This design was run with a modified .lib file in place of the original IHP SG13G2 PDK's. Gate delays, capacitances and power were changed (see the excerpt below), so these are not the results of the original IHP SG13G2. The PDK's .lef, .gds and wire RC files are unchanged.

$ cat config.mk
export PLATFORM = ihp-sg13g2
export DESIGN_NAME = wb_arbiter_flat
export DESIGN_NICKNAME = d
export VERILOG_FILES = /design/src/rtl/wb_arbiter_if.sv /design/src/rtl/wb_arbiter.sv /design/src/flat_wrapper.sv
export SDC_FILE = /design/constraint.sdc
export NUM_CORES = 1
export LEC_CHECK = 0
export ABC_CLOCK_PERIOD_IN_PS = 3300
export BUFFER_PORTS_ARGS = -buffer_cell sg13g2_buf_2
export CAP_MARGIN = 20
export CORE_MARGIN = 20
export CORE_UTILIZATION = 40
export DETAILED_ROUTE_END_ITERATION = 6
export GPL_TIMING_DRIVEN = 1
export HOLD_SLACK_MARGIN = 0.02
export LIB_FILES = /design/modified/sg13g2_stdcell_typ_1p20V_25C.lib
export PLACE_DENSITY = 0.67
export REMOVE_ABC_BUFFERS = 1
export SLEW_MARGIN = 20
export SYNTH_ARGS = -nofsm -noshare
export SYNTH_HDL_FRONTEND = slang
export SYNTH_SLANG_ARGS = --single-unit
$ cat constraint.sdc
create_clock -name clk -period 3.3 [get_ports clk]
set_input_delay 0.165 -clock clk [delete_from_list [all_inputs] [get_ports clk]]
set_output_delay 0.165 -clock clk [all_outputs]
set_load 0.01 [all_outputs]
$ cat src/rtl/wb_arbiter_if.sv
// Writeback arbiter bus bundle: ALU and LSU result ports, issue-stage
// scoreboard query, and the register-file write port.
// master = producers / issue stage / regfile side, slave = the arbiter.
interface wb_arbiter_if;
  logic        alu_valid;
  logic        alu_ready;
  logic [4:0]  alu_rd;
  logic [63:0] alu_data;
  logic        lsu_valid;
  logic        lsu_ready;
  logic [4:0]  lsu_rd;
  logic [63:0] lsu_data;
  logic        iss_valid;
  logic [4:0]  iss_rd;
  logic [4:0]  rs1;
  logic [4:0]  rs2;
  logic        busy_rs1;
  logic        busy_rs2;
  logic [4:0]  wb_rd;
  logic [63:0] wb_out;

  modport master (
    output alu_valid, alu_rd, alu_data,
    output lsu_valid, lsu_rd, lsu_data,
    output iss_valid, iss_rd, rs1, rs2,
    input  alu_ready, lsu_ready, busy_rs1, busy_rs2, wb_rd, wb_out
  );

  modport slave (
    input  alu_valid, alu_rd, alu_data,
    input  lsu_valid, lsu_rd, lsu_data,
    input  iss_valid, iss_rd, rs1, rs2,
    output alu_ready, lsu_ready, busy_rs1, busy_rs2, wb_rd, wb_out
  );
endinterface

$ cat src/rtl/wb_arbiter.sv
// wb_arbiter: merges fixed-latency ALU results and FIFO-buffered LSU load
// results into the single register-file write port (one write per cycle).
// The LSU FIFO head may lose to the ALU at most MAX_WAIT times in a row,
// after which it forces its slot and the ALU is stalled for that cycle.
// Optional feature: define WB_SCOREBOARD_EN to build the pending-register
// scoreboard used by the issue stage for RAW interlock; otherwise
// busy_rs1/busy_rs2 are tied low and the issue/query inputs are ignored.
module wb_arbiter #(
  parameter int LSU_DEPTH = 4,
  parameter int MAX_WAIT  = 8
) (
  input  logic        clk,
  input  logic        rst_n,
  wb_arbiter_if.slave bus
);

  localparam int AW = $clog2(LSU_DEPTH);
  localparam int PW = AW + 1;
  localparam int WW = $clog2(MAX_WAIT + 1);
  localparam logic [WW-1:0] WAIT_MAX = WW'(MAX_WAIT);

  // FIFO storage (data only, never reset) and control pointers
  logic [4:0]    r_mem_rd   [LSU_DEPTH];
  logic [63:0]   r_mem_data [LSU_DEPTH];
  logic [PW-1:0] r_wr_ptr;
  logic [PW-1:0] r_rd_ptr;
  logic [WW-1:0] r_wait;

  logic [4:0]    r_wb_rd;
  logic [63:0]   r_wb_out;

  logic          w_empty;
  logic          w_full;
  logic          w_force;
  logic          w_alu_win;
  logic          w_pop;
  logic          w_push;
  logic [4:0]    w_head_rd;
  logic [63:0]   w_head_data;
  logic [4:0]    w_win_rd;
  logic [63:0]   w_win_data;

  // Pointers carry one extra wrap bit: equal = empty, equal index with
  // differing wrap bit = full.
  assign w_empty = (r_wr_ptr == r_rd_ptr);
  assign w_full  = (r_wr_ptr[AW] != r_rd_ptr[AW]) &&
                   (r_wr_ptr[AW-1:0] == r_rd_ptr[AW-1:0]);

  assign w_head_rd   = r_mem_rd[r_rd_ptr[AW-1:0]];
  assign w_head_data = r_mem_data[r_rd_ptr[AW-1:0]];

  // A starved head takes the slot unconditionally; the ALU must hold.
  assign w_force   = !w_empty && (r_wait == WAIT_MAX);
  assign w_alu_win = !w_force && bus.alu_valid && (bus.alu_rd != 5'd0);
  // Pop on force, or whenever the ALU has nothing real to write.
  assign w_pop     = !w_empty && !w_alu_win;
  // rd=0 loads are accepted but never stored.
  assign w_push    = bus.lsu_valid && !w_full && (bus.lsu_rd != 5'd0);

  assign w_win_rd   = w_alu_win ? bus.alu_rd   : (w_pop ? w_head_rd   : 5'd0);
  assign w_win_data = w_alu_win ? bus.alu_data : w_head_data;

  assign bus.alu_ready = !w_force;
  assign bus.lsu_ready = !w_full;
  assign bus.wb_rd     = r_wb_rd;
  assign bus.wb_out    = r_wb_out;

  // Write an accepted load into the tail slot.
  always_ff @(posedge clk) begin
    if (w_push) begin
      r_mem_rd[r_wr_ptr[AW-1:0]]   <= bus.lsu_rd;
      r_mem_data[r_wr_ptr[AW-1:0]] <= bus.lsu_data;
    end
  end

  // Advance FIFO pointers on push/pop; reset discards all contents.
  always_ff @(posedge clk or negedge rst_n) begin
    if (!rst_n) begin
      r_wr_ptr <= '0;
      r_rd_ptr <= '0;
    end else begin
      if (w_push) r_wr_ptr <= r_wr_ptr + PW'(1);
      if (w_pop)  r_rd_ptr <= r_rd_ptr + PW'(1);
    end
  end

  // Count consecutive ALU wins over a waiting FIFO head, saturating.
  always_ff @(posedge clk or negedge rst_n) begin
    if (!rst_n) begin
      r_wait <= '0;
    end else if (w_pop || w_empty) begin
      r_wait <= '0;
    end else if (w_alu_win && (r_wait != WAIT_MAX)) begin
      r_wait <= r_wait + WW'(1);
    end
  end

  // Register the winning write; data holds when there is no winner.
  always_ff @(posedge clk or negedge rst_n) begin
    if (!rst_n) begin
      r_wb_rd  <= 5'd0;
      r_wb_out <= 64'd0;
    end else begin
      r_wb_rd <= w_win_rd;
      if (w_win_rd != 5'd0) r_wb_out <= w_win_data;
    end
  end

`ifdef WB_SCOREBOARD_EN
  logic [31:1] r_pending;
  logic [31:0] w_pend_full;

  // Track outstanding destinations; an issue in the same cycle as the
  // write-back of the same rd keeps it pending.
  always_ff @(posedge clk or negedge rst_n) begin
    if (!rst_n) begin
      r_pending <= '0;
    end else begin
      for (int i = 1; i < 32; i++) begin
        if (bus.iss_valid && (bus.iss_rd == 5'(i)))
          r_pending[i] <= 1'b1;
        else if (w_win_rd == 5'(i))
          r_pending[i] <= 1'b0;
      end
    end
  end

  // x0 is never pending.
  assign w_pend_full  = {r_pending, 1'b0};
  assign bus.busy_rs1 = (bus.rs1 != 5'd0) && w_pend_full[bus.rs1];
  assign bus.busy_rs2 = (bus.rs2 != 5'd0) && w_pend_full[bus.rs2];
`else
  logic w_unused_sb;
  assign w_unused_sb  = ^{bus.iss_valid, bus.iss_rd, bus.rs1, bus.rs2};
  assign bus.busy_rs1 = 1'b0;
  assign bus.busy_rs2 = 1'b0;
`endif

endmodule

$ cat src/flat_wrapper.sv
// flat-port wrapper written by rule: the top's interface ports become plain ports
module wb_arbiter_flat 
#(
  parameter int LSU_DEPTH = 4,
  parameter int MAX_WAIT  = 8
)
  (clk, rst_n, bus_alu_valid, bus_alu_rd, bus_alu_data, bus_lsu_valid, bus_lsu_rd, bus_lsu_data, bus_iss_valid, bus_iss_rd, bus_rs1, bus_rs2, bus_alu_ready, bus_lsu_ready, bus_busy_rs1, bus_busy_rs2, bus_wb_rd, bus_wb_out);
  wb_arbiter_if bus_i ();
  input  logic clk;
  input  logic rst_n;
  input wire logic [$bits(bus_i.alu_valid)-1:0] bus_alu_valid;
  input wire logic [$bits(bus_i.alu_rd)-1:0] bus_alu_rd;
  input wire logic [$bits(bus_i.alu_data)-1:0] bus_alu_data;
  input wire logic [$bits(bus_i.lsu_valid)-1:0] bus_lsu_valid;
  input wire logic [$bits(bus_i.lsu_rd)-1:0] bus_lsu_rd;
  input wire logic [$bits(bus_i.lsu_data)-1:0] bus_lsu_data;
  input wire logic [$bits(bus_i.iss_valid)-1:0] bus_iss_valid;
  input wire logic [$bits(bus_i.iss_rd)-1:0] bus_iss_rd;
  input wire logic [$bits(bus_i.rs1)-1:0] bus_rs1;
  input wire logic [$bits(bus_i.rs2)-1:0] bus_rs2;
  output wire logic [$bits(bus_i.alu_ready)-1:0] bus_alu_ready;
  output wire logic [$bits(bus_i.lsu_ready)-1:0] bus_lsu_ready;
  output wire logic [$bits(bus_i.busy_rs1)-1:0] bus_busy_rs1;
  output wire logic [$bits(bus_i.busy_rs2)-1:0] bus_busy_rs2;
  output wire logic [$bits(bus_i.wb_rd)-1:0] bus_wb_rd;
  output wire logic [$bits(bus_i.wb_out)-1:0] bus_wb_out;
  assign bus_i.alu_valid = bus_alu_valid;
  assign bus_i.alu_rd = bus_alu_rd;
  assign bus_i.alu_data = bus_alu_data;
  assign bus_i.lsu_valid = bus_lsu_valid;
  assign bus_i.lsu_rd = bus_lsu_rd;
  assign bus_i.lsu_data = bus_lsu_data;
  assign bus_i.iss_valid = bus_iss_valid;
  assign bus_i.iss_rd = bus_iss_rd;
  assign bus_i.rs1 = bus_rs1;
  assign bus_i.rs2 = bus_rs2;
  assign bus_alu_ready = bus_i.alu_ready;
  assign bus_lsu_ready = bus_i.lsu_ready;
  assign bus_busy_rs1 = bus_i.busy_rs1;
  assign bus_busy_rs2 = bus_i.busy_rs2;
  assign bus_wb_rd = bus_i.wb_rd;
  assign bus_wb_out = bus_i.wb_out;
  wb_arbiter #(.LSU_DEPTH(LSU_DEPTH), .MAX_WAIT(MAX_WAIT)) u_core (.clk(clk), .rst_n(rst_n), .bus(bus_i));
endmodule
$ cat ihp-sg13g2_excerpts/config.mk
# Some lines of ihp-sg13g2/config.mk
# A value set with ?= is a default, which the design's own settings replace.
export DONT_USE_CELLS += \
sg13g2_lgcp_1 \
sg13g2_sighold \
sg13g2_slgcp_1 \
sg13g2_dfrbp_2
export IO_PLACER_V ?= Metal2
export IO_PLACER_H ?= Metal3
export CORE_MARGIN ?= 17.5
export PLACE_DENSITY ?= 0.65
export MIN_ROUTING_LAYER    ?= Metal2
export MAX_ROUTING_LAYER    ?= Metal5
$ cat ihp-sg13g2_excerpts/tech.lef
# Some lines of ihp-sg13g2/lef/sg13g2_tech.lef
LAYER Metal1
  TYPE ROUTING ;
  DIRECTION HORIZONTAL ;
  PITCH 0.42 ;
  WIDTH 0.16 ;
END Metal1
LAYER Metal2
  TYPE ROUTING ;
  DIRECTION VERTICAL ;
  PITCH 0.48 ;
  WIDTH 0.20 ;
END Metal2
LAYER Metal3
  TYPE ROUTING ;
  DIRECTION HORIZONTAL ;
  PITCH 0.42 ;
  WIDTH 0.20 ;
END Metal3
LAYER Metal4
  TYPE ROUTING ;
  DIRECTION VERTICAL ;
  PITCH 0.48 ;
  WIDTH 0.20 ;
END Metal4
LAYER Metal5
  TYPE ROUTING ;
  DIRECTION HORIZONTAL ;
  PITCH 0.42 ;
  WIDTH 0.20 ;
END Metal5
# Some lines of ihp-sg13g2/lef/sg13g2_stdcell.lef
SITE CoreSite
  CLASS CORE ;
  SIZE 0.48 BY 3.78 ;
END CoreSite
$ cat ihp-sg13g2_excerpts/setRC.tcl
# Some lines of ihp-sg13g2/setRC.tcl
# Resistance in kohm and capacitance in pF, per um of wire. Final timing uses extracted values instead.
set_layer_rc -layer Metal2 -resistance 2.53519E-03 -capacitance 1.69121E-04
set_layer_rc -layer Metal3 -resistance 1.54329E-03 -capacitance 1.82832E-04
set_layer_rc -layer Metal4 -resistance 6.31424E-04 -capacitance 1.66454E-04
set_layer_rc -layer Metal5 -resistance 6.84051E-04 -capacitance 8.57431E-05
set_wire_rc -signal -resistance 2.07259E-03 -capacitance 1.73072E-04
set_wire_rc -clock -resistance 2.48603E-03 -capacitance 1.44812E-04
$ cat ihp-sg13g2_excerpts/modified/cells.lib
/* modified .lib: these are not the original PDK's values */
/* An excerpt, not the whole library; the values are the modified ones that the flow read. Cells:
   for some kinds of gate, the type with the most instances after synthesis. Some cells of the worst
   setup path after layout are included. Delay tables are given for some arcs of that path, cut to
   the rows and columns near its slews and loads. Where several tables fit an arc's edges, the
   slowest sets its delay; tables that set no delay on this path are left out. The other tables are
   samples, cut to their first index points. Everything else is left out. */
/* /design/modified/sg13g2_stdcell_typ_1p20V_25C.lib (modified) */
library (sg13g2_stdcell_typ_1p20V_25C) {
  delay_model : table_lookup;
  capacitive_load_unit (1,pf);
  leakage_power_unit : "1pW";
  time_unit : "1ns";
  voltage_unit : "1V";
  nom_voltage : 1.2;
  power_lut_template (POWER_7x7ds1) {
    variable_1 : input_transition_time;
    variable_2 : total_output_net_capacitance;
  }
  lu_table_template (TIMING_DELAY_7x7ds1) {
    variable_1 : input_net_transition;
    variable_2 : total_output_net_capacitance;
  }
  power_lut_template (passive_POWER_7x1ds1) {
    variable_1 : input_transition_time;
  }
  cell (sg13g2_a22oi_1) {
    area : 10.8486;
    cell_leakage_power : 148.586;
    pin (Y) {
      direction : "output";
      function : "!((A1*A2)+(B1*B2))";
      timing () {
        related_pin : "B1";
        timing_sense : negative_unate;
        timing_type : combinational;
        when : "(A1 * !A2)";
        cell_rise (TIMING_DELAY_7x7ds1) {
          index_1 ("0.0966, 0.174");
          index_2 ("0.001, 0.0234, 0.039");
          values ( \
            "0.10774, 0.277029, 0.38832", \
            "0.133397, 0.31935, 0.431538" \
          );
        }
      }
    }
    pin (A1) {
      direction : "input";
      capacitance : 0.00394158;
    }
    pin (A2) {
      direction : "input";
      capacitance : 0.00393153;
    }
    pin (B1) {
      direction : "input";
      capacitance : 0.00385809;
    }
    pin (B2) {
      direction : "input";
      capacitance : 0.00382955;
    }
  }
  cell (sg13g2_and2_1) {
    area : 9.072;
    cell_leakage_power : 115.592;
    pin (X) {
      direction : "output";
      function : "(A*B)";
      timing () {
        related_pin : "A";
        timing_sense : positive_unate;
        timing_type : combinational;
        cell_rise (TIMING_DELAY_7x7ds1) {
          index_1 ("0.0186, 0.0966");
          index_2 ("0.001, 0.0234");
          values ( \
            "0.08022, 0.163449", \
            "0.11917, 0.203576" \
          );
        }
      }
    }
    pin (A) {
      direction : "input";
      capacitance : 0.00320363;
    }
    pin (B) {
      direction : "input";
      capacitance : 0.00319551;
    }
  }
  cell (sg13g2_buf_1) {
    area : 7.2576;
    pin (X) {
      direction : "output";
      function : "A";
      timing () {
        related_pin : "A";
        timing_sense : positive_unate;
        timing_type : combinational;
        cell_rise (TIMING_DELAY_7x7ds1) {
          index_1 ("0.0966, 0.174, 0.3294, 0.6408");
          index_2 ("0.001, 0.0234, 0.039, 0.0648, 0.108, 0.18, 0.3");
          values ( \
            "0.0954204, 0.171612, 0.221806, 0.304393, 0.442778, 0.672952, 1.05679", \
            "0.119356, 0.196396, 0.246494, 0.329221, 0.46742, 0.697943, 1.08131", \
            "0.152844, 0.23311, 0.283114, 0.365467, 0.503503, 0.733803, 1.11752", \
            "0.197864, 0.286359, 0.335935, 0.418183, 0.555706, 0.785859, 1.1691" \
          );
        }
      }
    }
    pin (A) {
      direction : "input";
      capacitance : 0.00287451;
    }
  }
  cell (sg13g2_buf_8) {
    area : 23.5872;
    cell_leakage_power : 498.737;
    pin (X) {
      direction : "output";
      function : "A";
      internal_power () {
        related_pin : "A";
        rise_power (POWER_7x7ds1) {
          index_1 ("0.0186, 0.0966, 0.174");
          index_2 ("0.001, 0.1872");
          values ( \
            "0.067907, 0.0756735", \
            "0.0665694, 0.0719434", \
            "0.0674053, 0.0708187" \
          );
        }
      }
    }
    pin (A) {
      direction : "input";
      capacitance : 0.0108785;
    }
  }
  cell (sg13g2_dfrbpq_1) {
    area : 48.9888;
    cell_leakage_power : 490.095;
    pin (Q) {
      direction : "output";
      function : "IQ";
      timing () {
        related_pin : "CLK";
        timing_sense : non_unate;
        timing_type : rising_edge;
        cell_rise (TIMING_DELAY_7x7ds1) {
          index_1 ("0.0186, 0.0966");
          index_2 ("0.0648, 0.108");
          values ( \
            "0.31317, 0.424344", \
            "0.348421, 0.459668" \
          );
        }
      }
    }
    pin (CLK) {
      direction : "input";
      capacitance : 0.00296356;
      internal_power () {
        rise_power (passive_POWER_7x1ds1) {
          index_1 ("0.0186, 0.0966, 0.174");
          values ( \
            "0.0124829, 0.0120464, 0.0120762" \
          );
        }
      }
    }
    pin (D) {
      direction : "input";
      capacitance : 0.00151899;
    }
    pin (RESET_B) {
      direction : "input";
      capacitance : 0.00544273;
    }
    ff (IQ,IQN) {
      clear : "RESET_B'";
      clocked_on : "CLK";
      next_state : "D";
    }
  }
  cell (sg13g2_inv_1) {
    area : 5.4432;
    cell_leakage_power : 47.2524;
    pin (Y) {
      direction : "output";
      function : "!(A)";
      timing () {
        related_pin : "A";
        timing_sense : negative_unate;
        timing_type : combinational;
        cell_rise (TIMING_DELAY_7x7ds1) {
          index_1 ("0.0186, 0.0966, 0.174");
          index_2 ("0.001, 0.0234, 0.039");
          values ( \
            "0.0226212, 0.0933866, 0.140951", \
            "0.0438167, 0.140117, 0.189576", \
            "0.0544052, 0.177133, 0.232361" \
          );
        }
      }
    }
    pin (A) {
      direction : "input";
      capacitance : 0.00283878;
    }
  }
  cell (sg13g2_mux2_1) {
    area : 18.144;
    cell_leakage_power : 221.705;
    pin (X) {
      direction : "output";
      function : "(!S*A0)+(S*A1)";
      internal_power () {
        related_pin : "S";
        rise_power (POWER_7x7ds1) {
          index_1 ("0.0186, 0.0966, 0.174");
          index_2 ("0.001, 0.0234, 0.039");
          values ( \
            "0.00907677, 0.00945737, 0.00948487", \
            "0.00898543, 0.00934673, 0.00940513", \
            "0.00895423, 0.00924473, 0.00930633" \
          );
        }
      }
    }
    pin (A0) {
      direction : "input";
      capacitance : 0.00336447;
    }
    pin (A1) {
      direction : "input";
      capacitance : 0.00349038;
    }
    pin (S) {
      direction : "input";
      capacitance : 0.00611088;
    }
  }
  cell (sg13g2_mux4_1) {
    area : 38.1024;
    pin (X) {
      direction : "output";
      function : "(A0*(!S0*!S1))+(A1*(S0*!S1))+(A2*(!S0*S1))+(A3*(S0*S1))";
      timing () {
        related_pin : "S0";
        timing_sense : negative_unate;
        timing_type : combinational;
        when : "(A2 * !A3 * S1)";
        cell_fall (TIMING_DELAY_7x7ds1) {
          index_1 ("0.3294, 0.6408");
          index_2 ("0.001, 0.0234");
          values ( \
            "0.445272, 0.566058", \
            "0.528554, 0.649741" \
          );
        }
      }
    }
    pin (A0) {
      direction : "input";
      capacitance : 0.0033667;
    }
    pin (A1) {
      direction : "input";
      capacitance : 0.00333929;
    }
    pin (A2) {
      direction : "input";
      capacitance : 0.00336507;
    }
    pin (A3) {
      direction : "input";
      capacitance : 0.0034398;
    }
    pin (S0) {
      direction : "input";
      capacitance : 0.00998102;
    }
    pin (S1) {
      direction : "input";
      capacitance : 0.00607184;
    }
  }
  cell (sg13g2_nand2b_1) {
    area : 9.072;
    cell_leakage_power : 90.0326;
    pin (Y) {
      direction : "output";
      function : "!(!A_N*B)";
      timing () {
        related_pin : "A_N";
        timing_sense : positive_unate;
        timing_type : combinational;
        cell_rise (TIMING_DELAY_7x7ds1) {
          index_1 ("0.0186, 0.0966");
          index_2 ("0.001, 0.0234");
          values ( \
            "0.051569, 0.116387", \
            "0.0845867, 0.14997" \
          );
        }
      }
    }
    pin (A_N) {
      direction : "input";
      capacitance : 0.00237671;
    }
    pin (B) {
      direction : "input";
      capacitance : 0.00320689;
    }
  }
  cell (sg13g2_nor2_1) {
    area : 7.2576;
    cell_leakage_power : 79.6066;
    pin (Y) {
      direction : "output";
      function : "!(A+B)";
      timing () {
        related_pin : "A";
        timing_sense : negative_unate;
        timing_type : combinational;
        cell_rise (TIMING_DELAY_7x7ds1) {
          index_1 ("0.0186, 0.0966, 0.174");
          index_2 ("0.001, 0.0234, 0.039");
          values ( \
            "0.0373336, 0.153896, 0.233799", \
            "0.0583934, 0.181596, 0.261768", \
            "0.0698365, 0.205764, 0.286959" \
          );
        }
      }
    }
    pin (A) {
      direction : "input";
      capacitance : 0.0040137;
    }
    pin (B) {
      direction : "input";
      capacitance : 0.00385316;
    }
  }
  cell (sg13g2_o21ai_1) {
    area : 9.072;
    cell_leakage_power : 89.9144;
    pin (Y) {
      direction : "output";
      function : "!((A1+A2)*B1)";
      timing () {
        related_pin : "B1";
        timing_sense : negative_unate;
        timing_type : combinational;
        when : "(!A1 * A2)";
        cell_fall (TIMING_DELAY_7x7ds1) {
          index_1 ("0.0966, 0.174");
          index_2 ("0.001, 0.0234");
          values ( \
            "0.0703066, 0.22592", \
            "0.0854284, 0.272161" \
          );
        }
      }
    }
    pin (A1) {
      direction : "input";
      capacitance : 0.0030344;
    }
    pin (A2) {
      direction : "input";
      capacitance : 0.00300654;
    }
    pin (B1) {
      direction : "input";
      capacitance : 0.00288867;
    }
  }
  cell (sg13g2_or4_1) {
    area : 14.5152;
    cell_leakage_power : 94.3228;
    pin (X) {
      direction : "output";
      function : "(A+B+C+D)";
      timing () {
        related_pin : "A";
        timing_sense : positive_unate;
        timing_type : combinational;
        cell_rise (TIMING_DELAY_7x7ds1) {
          index_1 ("0.0186, 0.0966");
          index_2 ("0.001, 0.0234, 0.039");
          values ( \
            "0.064848, 0.131703, 0.174121", \
            "0.106205, 0.172913, 0.215345" \
          );
        }
      }
    }
    pin (A) {
      direction : "input";
      capacitance : 0.00351948;
    }
    pin (B) {
      direction : "input";
      capacitance : 0.00339612;
    }
    pin (C) {
      direction : "input";
      capacitance : 0.00335157;
    }
    pin (D) {
      direction : "input";
      capacitance : 0.00323991;
    }
  }
  cell (sg13g2_tiehi) {
    area : 7.2576;
    cell_leakage_power : 44.7109;
    pin (L_HI) {
      direction : "output";
      function : "1";
    }
  }
  cell (sg13g2_xnor2_1) {
    area : 14.5152;
    cell_leakage_power : 233.72;
    pin (Y) {
      direction : "output";
      function : "!(A^B)";
      timing () {
        related_pin : "A";
        timing_sense : non_unate;
        timing_type : combinational;
        cell_rise (TIMING_DELAY_7x7ds1) {
          index_1 ("0.0186, 0.0966, 0.174");
          index_2 ("0.001, 0.0234, 0.039");
          values ( \
            "0.0783304, 0.268438, 0.39794", \
            "0.11799, 0.31476, 0.444786", \
            "0.142628, 0.354768, 0.485918" \
          );
        }
      }
    }
    pin (A) {
      direction : "input";
      capacitance : 0.00567801;
    }
    pin (B) {
      direction : "input";
      capacitance : 0.00513919;
    }
  }
}
Results with the modified .lib:
; Use of the excerpt's cells after synthesis
[synth_cell_usage]
columns = cell_type, n, area_um2
row1 = dfrbpq_1, 355, 17391.0
row2 = mux2_1, 276, 5007.7
row3 = mux4_1, 69, 2629.1
row4 = o21ai_1, 65, 589.7
row5 = a22oi_1, 64, 694.3
row6 = nand2b_1, 64, 580.6
row7 = buf_8, 38, 896.3
row8 = buf_1, 16, 116.1
row9 = xnor2_1, 7, 101.6
row10 = nor2_1, 7, 50.8
row11 = and2_1, 6, 54.4
row12 = inv_1, 3, 16.3
row13 = or4_1, 1, 14.5
row14 = tiehi, 1, 7.3
row15 = types not in the excerpt (17), 62, 729.4
row16 = total, 1034, 28879.2

; Slew, load and delay along the final worst setup path
; Loads are pin plus wire capacitance. Wire resistance can move a delay away from a plain table lookup.
[layout_launch]
path_kind = reg2reg
launch_clk_at_ns = 0.4268
[layout_arcs]
columns = cell_type, arc, edge_in_out, wire_delay_in_ns, input_transition_ns, fanout, load_pF, cell_delay_ns, t_out_ns
row1 = dfrbpq_1, CLK -> Q, rise -> rise, 0.0000, 0.0311, 8, 0.0995, 0.4071, 0.8338
row2 = buf_1, A -> X, rise -> rise, 0.0004, 0.3763, 4, 0.0329, 0.2712, 1.1054
row3 = buf_1, A -> X, rise -> rise, 0.0005, 0.1624, 8, 0.1073, 0.4587, 1.5646
row4 = buf_1, A -> X, rise -> rise, 0.0031, 0.5044, 8, 0.1183, 0.5638, 2.1315
row5 = mux4_1, S0 -> X, rise -> fall, 0.0040, 0.5560, 1, 0.0161, 0.5872, 2.7228
row6 = a22oi_1, B1 -> Y, fall -> rise, 0.0004, 0.1349, 1, 0.0044, 0.1478, 2.8709
row7 = o21ai_1, B1 -> Y, rise -> fall, 0.0000, 0.1138, 1, 0.0043, 0.0979, 2.9688
[layout_path_end]
arrival_ns = 2.9689
required_ns = 3.5997
slack_ns = 0.6308

Results with the modified .lib:
==> impl_metrics.toml <==
[clock_network]
clk_pin_slew_ps = 30
clock_path_buffers = 3
clkLatencyLatePin_ps = 430
clkSinkCount = 355
numCtsBuffers = 54
htreeDepth = 3
ctsResizeCount = 0
cts_tree = "built"
cts_root_buf = "buf_8"

[placed_design]
dp_hpwl_um = 39900
post_dp_cell_area_um2 = 32500
place_ws_ps = 597
placed_cells = 1578
place_congestion = 0.521
port_buffers = 212

[drt]
drc = 0
detail-route-antenna-nets = 0
wl_per_cell_um = 30.2
vias = 10001
drt_pass1_iterations = 4
post_drt_via_cell_ratio = 5.64
drt_iter0_markers = 344
wl_um = 53500

[layout]
antenna_cells = 0
finalNetCount = 1928
fillers = 3631
postLayoutCellArea_um2 = 37100
syn2layout_area_growth_pct = 28.6
stdcell_count = 1772
drive_above_1_share_pct = 16.6

[critical_path]
reg2regPathDepth = 6
rr_endpoint = "u_core.bus.wb_out[10]"
cp_max_fo = 8
cp.arrival_ps = 2970
r2r_start = "u_core.r_rd_ptr[0]"
cp-startpoint = "u_core.r_rd_ptr[0]"
endpoint = "u_core.bus.wb_out[10]"
crit_type = "register to register"
path_cells = "buf_1 -> buf_1 -> buf_1 -> mux4_1 -> a22oi_1 -> o21ai_1"
max_stage_delay_ps = 590
start_kind = "register"
cp_common_cell = "buf_1"
r2r_slack_ps = 630
worstPathRequired_ps = 3600
end_kind = "register"
cp_slowest_cell = "mux4_1"

[sta]
post-route-period-util_pct = 80.9
setup-violations-final = 0
finClkSkew_ps = 11.9
tightest_slew_ps = 712
finalHoldViolations = 0
fin_crit_ps = 2670
rsz0062_at_grt = "no"
fmax_ghz = 0.375
slew_headroom_pct = 71.6
drv_fanout = 0
fin_ws_ps = 631
slew_violations = 0
holdWs_ps = 53.2

[floorplanning]
row_count = 70
nWellTaps = 0
die_h_um = 309
die-area_um2 = 95300
core_region_area_um2 = 71000
io_pins = 231
initial_core_util_pct = 40.7
fp.dieW_um = 309

[global_route]
groute.usage.overall_pct = 7.28
grt_start_max_net_pins = 9
grt_pass1_wl_um = 80900
antenna_found_initial = 0
grt_pass1_vias = 11226
grt-ovfl-total = 0

[pwr]
p_sw_uw = 4370
p_clk_share_pct = 25.0
seqPwrFrac_pct = 48.3
pwr_density_cell_nw_per_um2 = 602
switching_share_pct = 19.6
cellInternalPower_uw = 18000
power.total_uw = 22300
power_frac_comb_pct = 26.6
peakVddDrop_mv = 6.54
power_leakage_uw = 1.91

[status]
status = "completed"

[hold_path]
hold_path.class = "primary input to register"

[logic_synthesis]
yosysSeqAreaShare_pct = 60.2
syn-cell-area_um2 = 28900
yosysWarnings = 1
synth-seq-cells = 355
synth.distinct_cells = 31
synth_cells = 1034
avgSynthCellArea_um2 = 27.9

[flow_run]
cap_viol_max_count = 0
layout make-up:
type                       count  area, um^2  share of cell area, %
tie                          278        2020                   5.43
clock buffer                  57        2390                   6.43
timing repair buffer         485        5210                   14.0
clock inverter                 1        10.9                 0.0293
multi-input combinational    593       10100                   27.2
sequential                   355       17400                   46.8
inverter                       3        16.3                 0.0440
synthesized netlist by cell type:
cell,instances,share of area [%]
a21oi_1,3,0.094
nor2_2,1,0.038
nand3b_1,1,0.044
xor2_1,5,0.25
buf_4,12,0.60
nand2_1,4,0.10
mux2_1,276,17
nand2b_1,64,2.0
nor2b_1,2,0.063
nand3_1,3,0.094
buf_8,38,3.1
or4_1,1,0.050
tielo,1,0.025
inv_1,3,0.057
buf_2,14,0.44
buf_1,16,0.40
nor2_1,7,0.18
and2_1,6,0.19
o21ai_1,65,2.0
mux4_1,69,9.1
tiehi,1,0.025
a221oi_1,3,0.15
a21o_1,5,0.22
or2_1,1,0.031
buf_16,1,0.16
nor3_1,3,0.094
and3_1,1,0.044
xnor2_1,7,0.35
dfrbpq_1,355,60
a22oi_1,64,2.4
nor4_1,2,0.075
how the worst min path moves through the flow:
stage	from	to	slack, ps	depth (start not counted)
6_report	bus_alu_data[11]	u_core.bus.wb_out[11]	50	3
3_5_place_dp	u_core.r_wait[0]	u_core.r_wait[0]	290	1
5_1_grt	bus_alu_data[11]	u_core.bus.wb_out[11]	20	3
2_1_floorplan	rst_n	u_core.bus.wb_out[0]	260	0
4_1_cts	bus_alu_data[11]	u_core.bus.wb_out[11]	20	3
3_3_place_gp	u_core.r_wait[0]	u_core.r_wait[0]	290	1
power by group through the flow:
stage               Clock, uW  Sequential [uW]  Combinational, uW
floorplan                   0            11000               5790
global placement            0            10800               5730
detailed placement          0            10900               5800
CTS                      5650            10800               6010
global route             5810            11000               6390
finish                   5600            10800               5950
cells in the final DEF, fill, tap and decap left out:
| cell type | instances |
|---|---|
| dfrbpq_1 | 355 |
| mux2_1 | 276 |
| tiehi | 276 |
| buf_2 | 232 |
| dlygate4sd3_1 | 136 |
| buf_1 | 113 |
| mux4_1 | 69 |
| o21ai_1 | 65 |
| nand2b_1 | 64 |
| a22oi_1 | 64 |
| buf_16 | 48 |
| buf_8 | 10 |
| xnor2_1 | 7 |
| nor2_1 | 7 |
| and2_1 | 6 |
| xor2_1 | 5 |
| a21o_1 | 5 |
| nand2_1 | 4 |
| inv_1 | 3 |
| a21oi_1 | 3 |
| nor3_1 | 3 |
| a221oi_1 | 3 |
| nand3_1 | 3 |
| buf_4 | 3 |
| nor2b_1 | 2 |
| nor4_1 | 2 |
| tielo | 2 |
| nand3b_1 | 1 |
| or4_1 | 1 |
| nor2_2 | 1 |
| and3_1 | 1 |
| or2_1 | 1 |
| inv_4 | 1 |
sequential cells by signal (all words and copies together) (netlist names):
name and flops:
u_core.r_rd_ptr 3, u_core.bus.wb_out 64, u_core.r_mem_rd 20, u_core.r_wr_ptr 3, u_core.r_wait 4, u_core.bus.wb_rd 5, u_core.r_mem_data 256
per-layer routing:
metal | global-route usage, % | wire [um] | vias up
Metal3 | 12.6 | 25200 | 104
Metal2 | 16.8 | 27700 | 4493
Metal1 | - | - | 5402
Metal4 | 0.0899 | 628 | 2
Metal5 | 0 | 5 | -
logic make-up (layout without fill, tap and decap cells):
kind of cell	count (synthesis)	count (layout)	share of synthesized area, %
compound gates	140	140	4.91
simple gates	96	96	3.01
other cells	2	278	0.0503
flops	355	355	60.2
buf+inv	84	546	4.76
mux	345	345	26.4
xor+xnor	12	12	0.603
what timing repair did:
action,in CTS,in global routing
hold buffers,136,0
endpoints found under the hold margin,336,0
setup endpoints to repair,0,0
setup buffers,0,0
metrics by stage:
step | utilization, % | TNS, ps
floorplan | - | -1590490
global placement | 45.8 | 0
detailed placement | 45.8 | 0
CTS | 52.3 | 0
global route | 52.3 | 0
finish | 52.3 | 0
critical path, delay by kind of cell, from the launching register on:
| kind | cells | cell delay, ps |
|---|---|---|
| AO/OA/AOI/OAI | 2 | 250 |
| flip-flops | 1 | 410 |
| buffers and inverters | 3 | 1290 |
| multiplexers | 1 | 590 |
No activity file was read; power rests on OpenSTA's default activity.
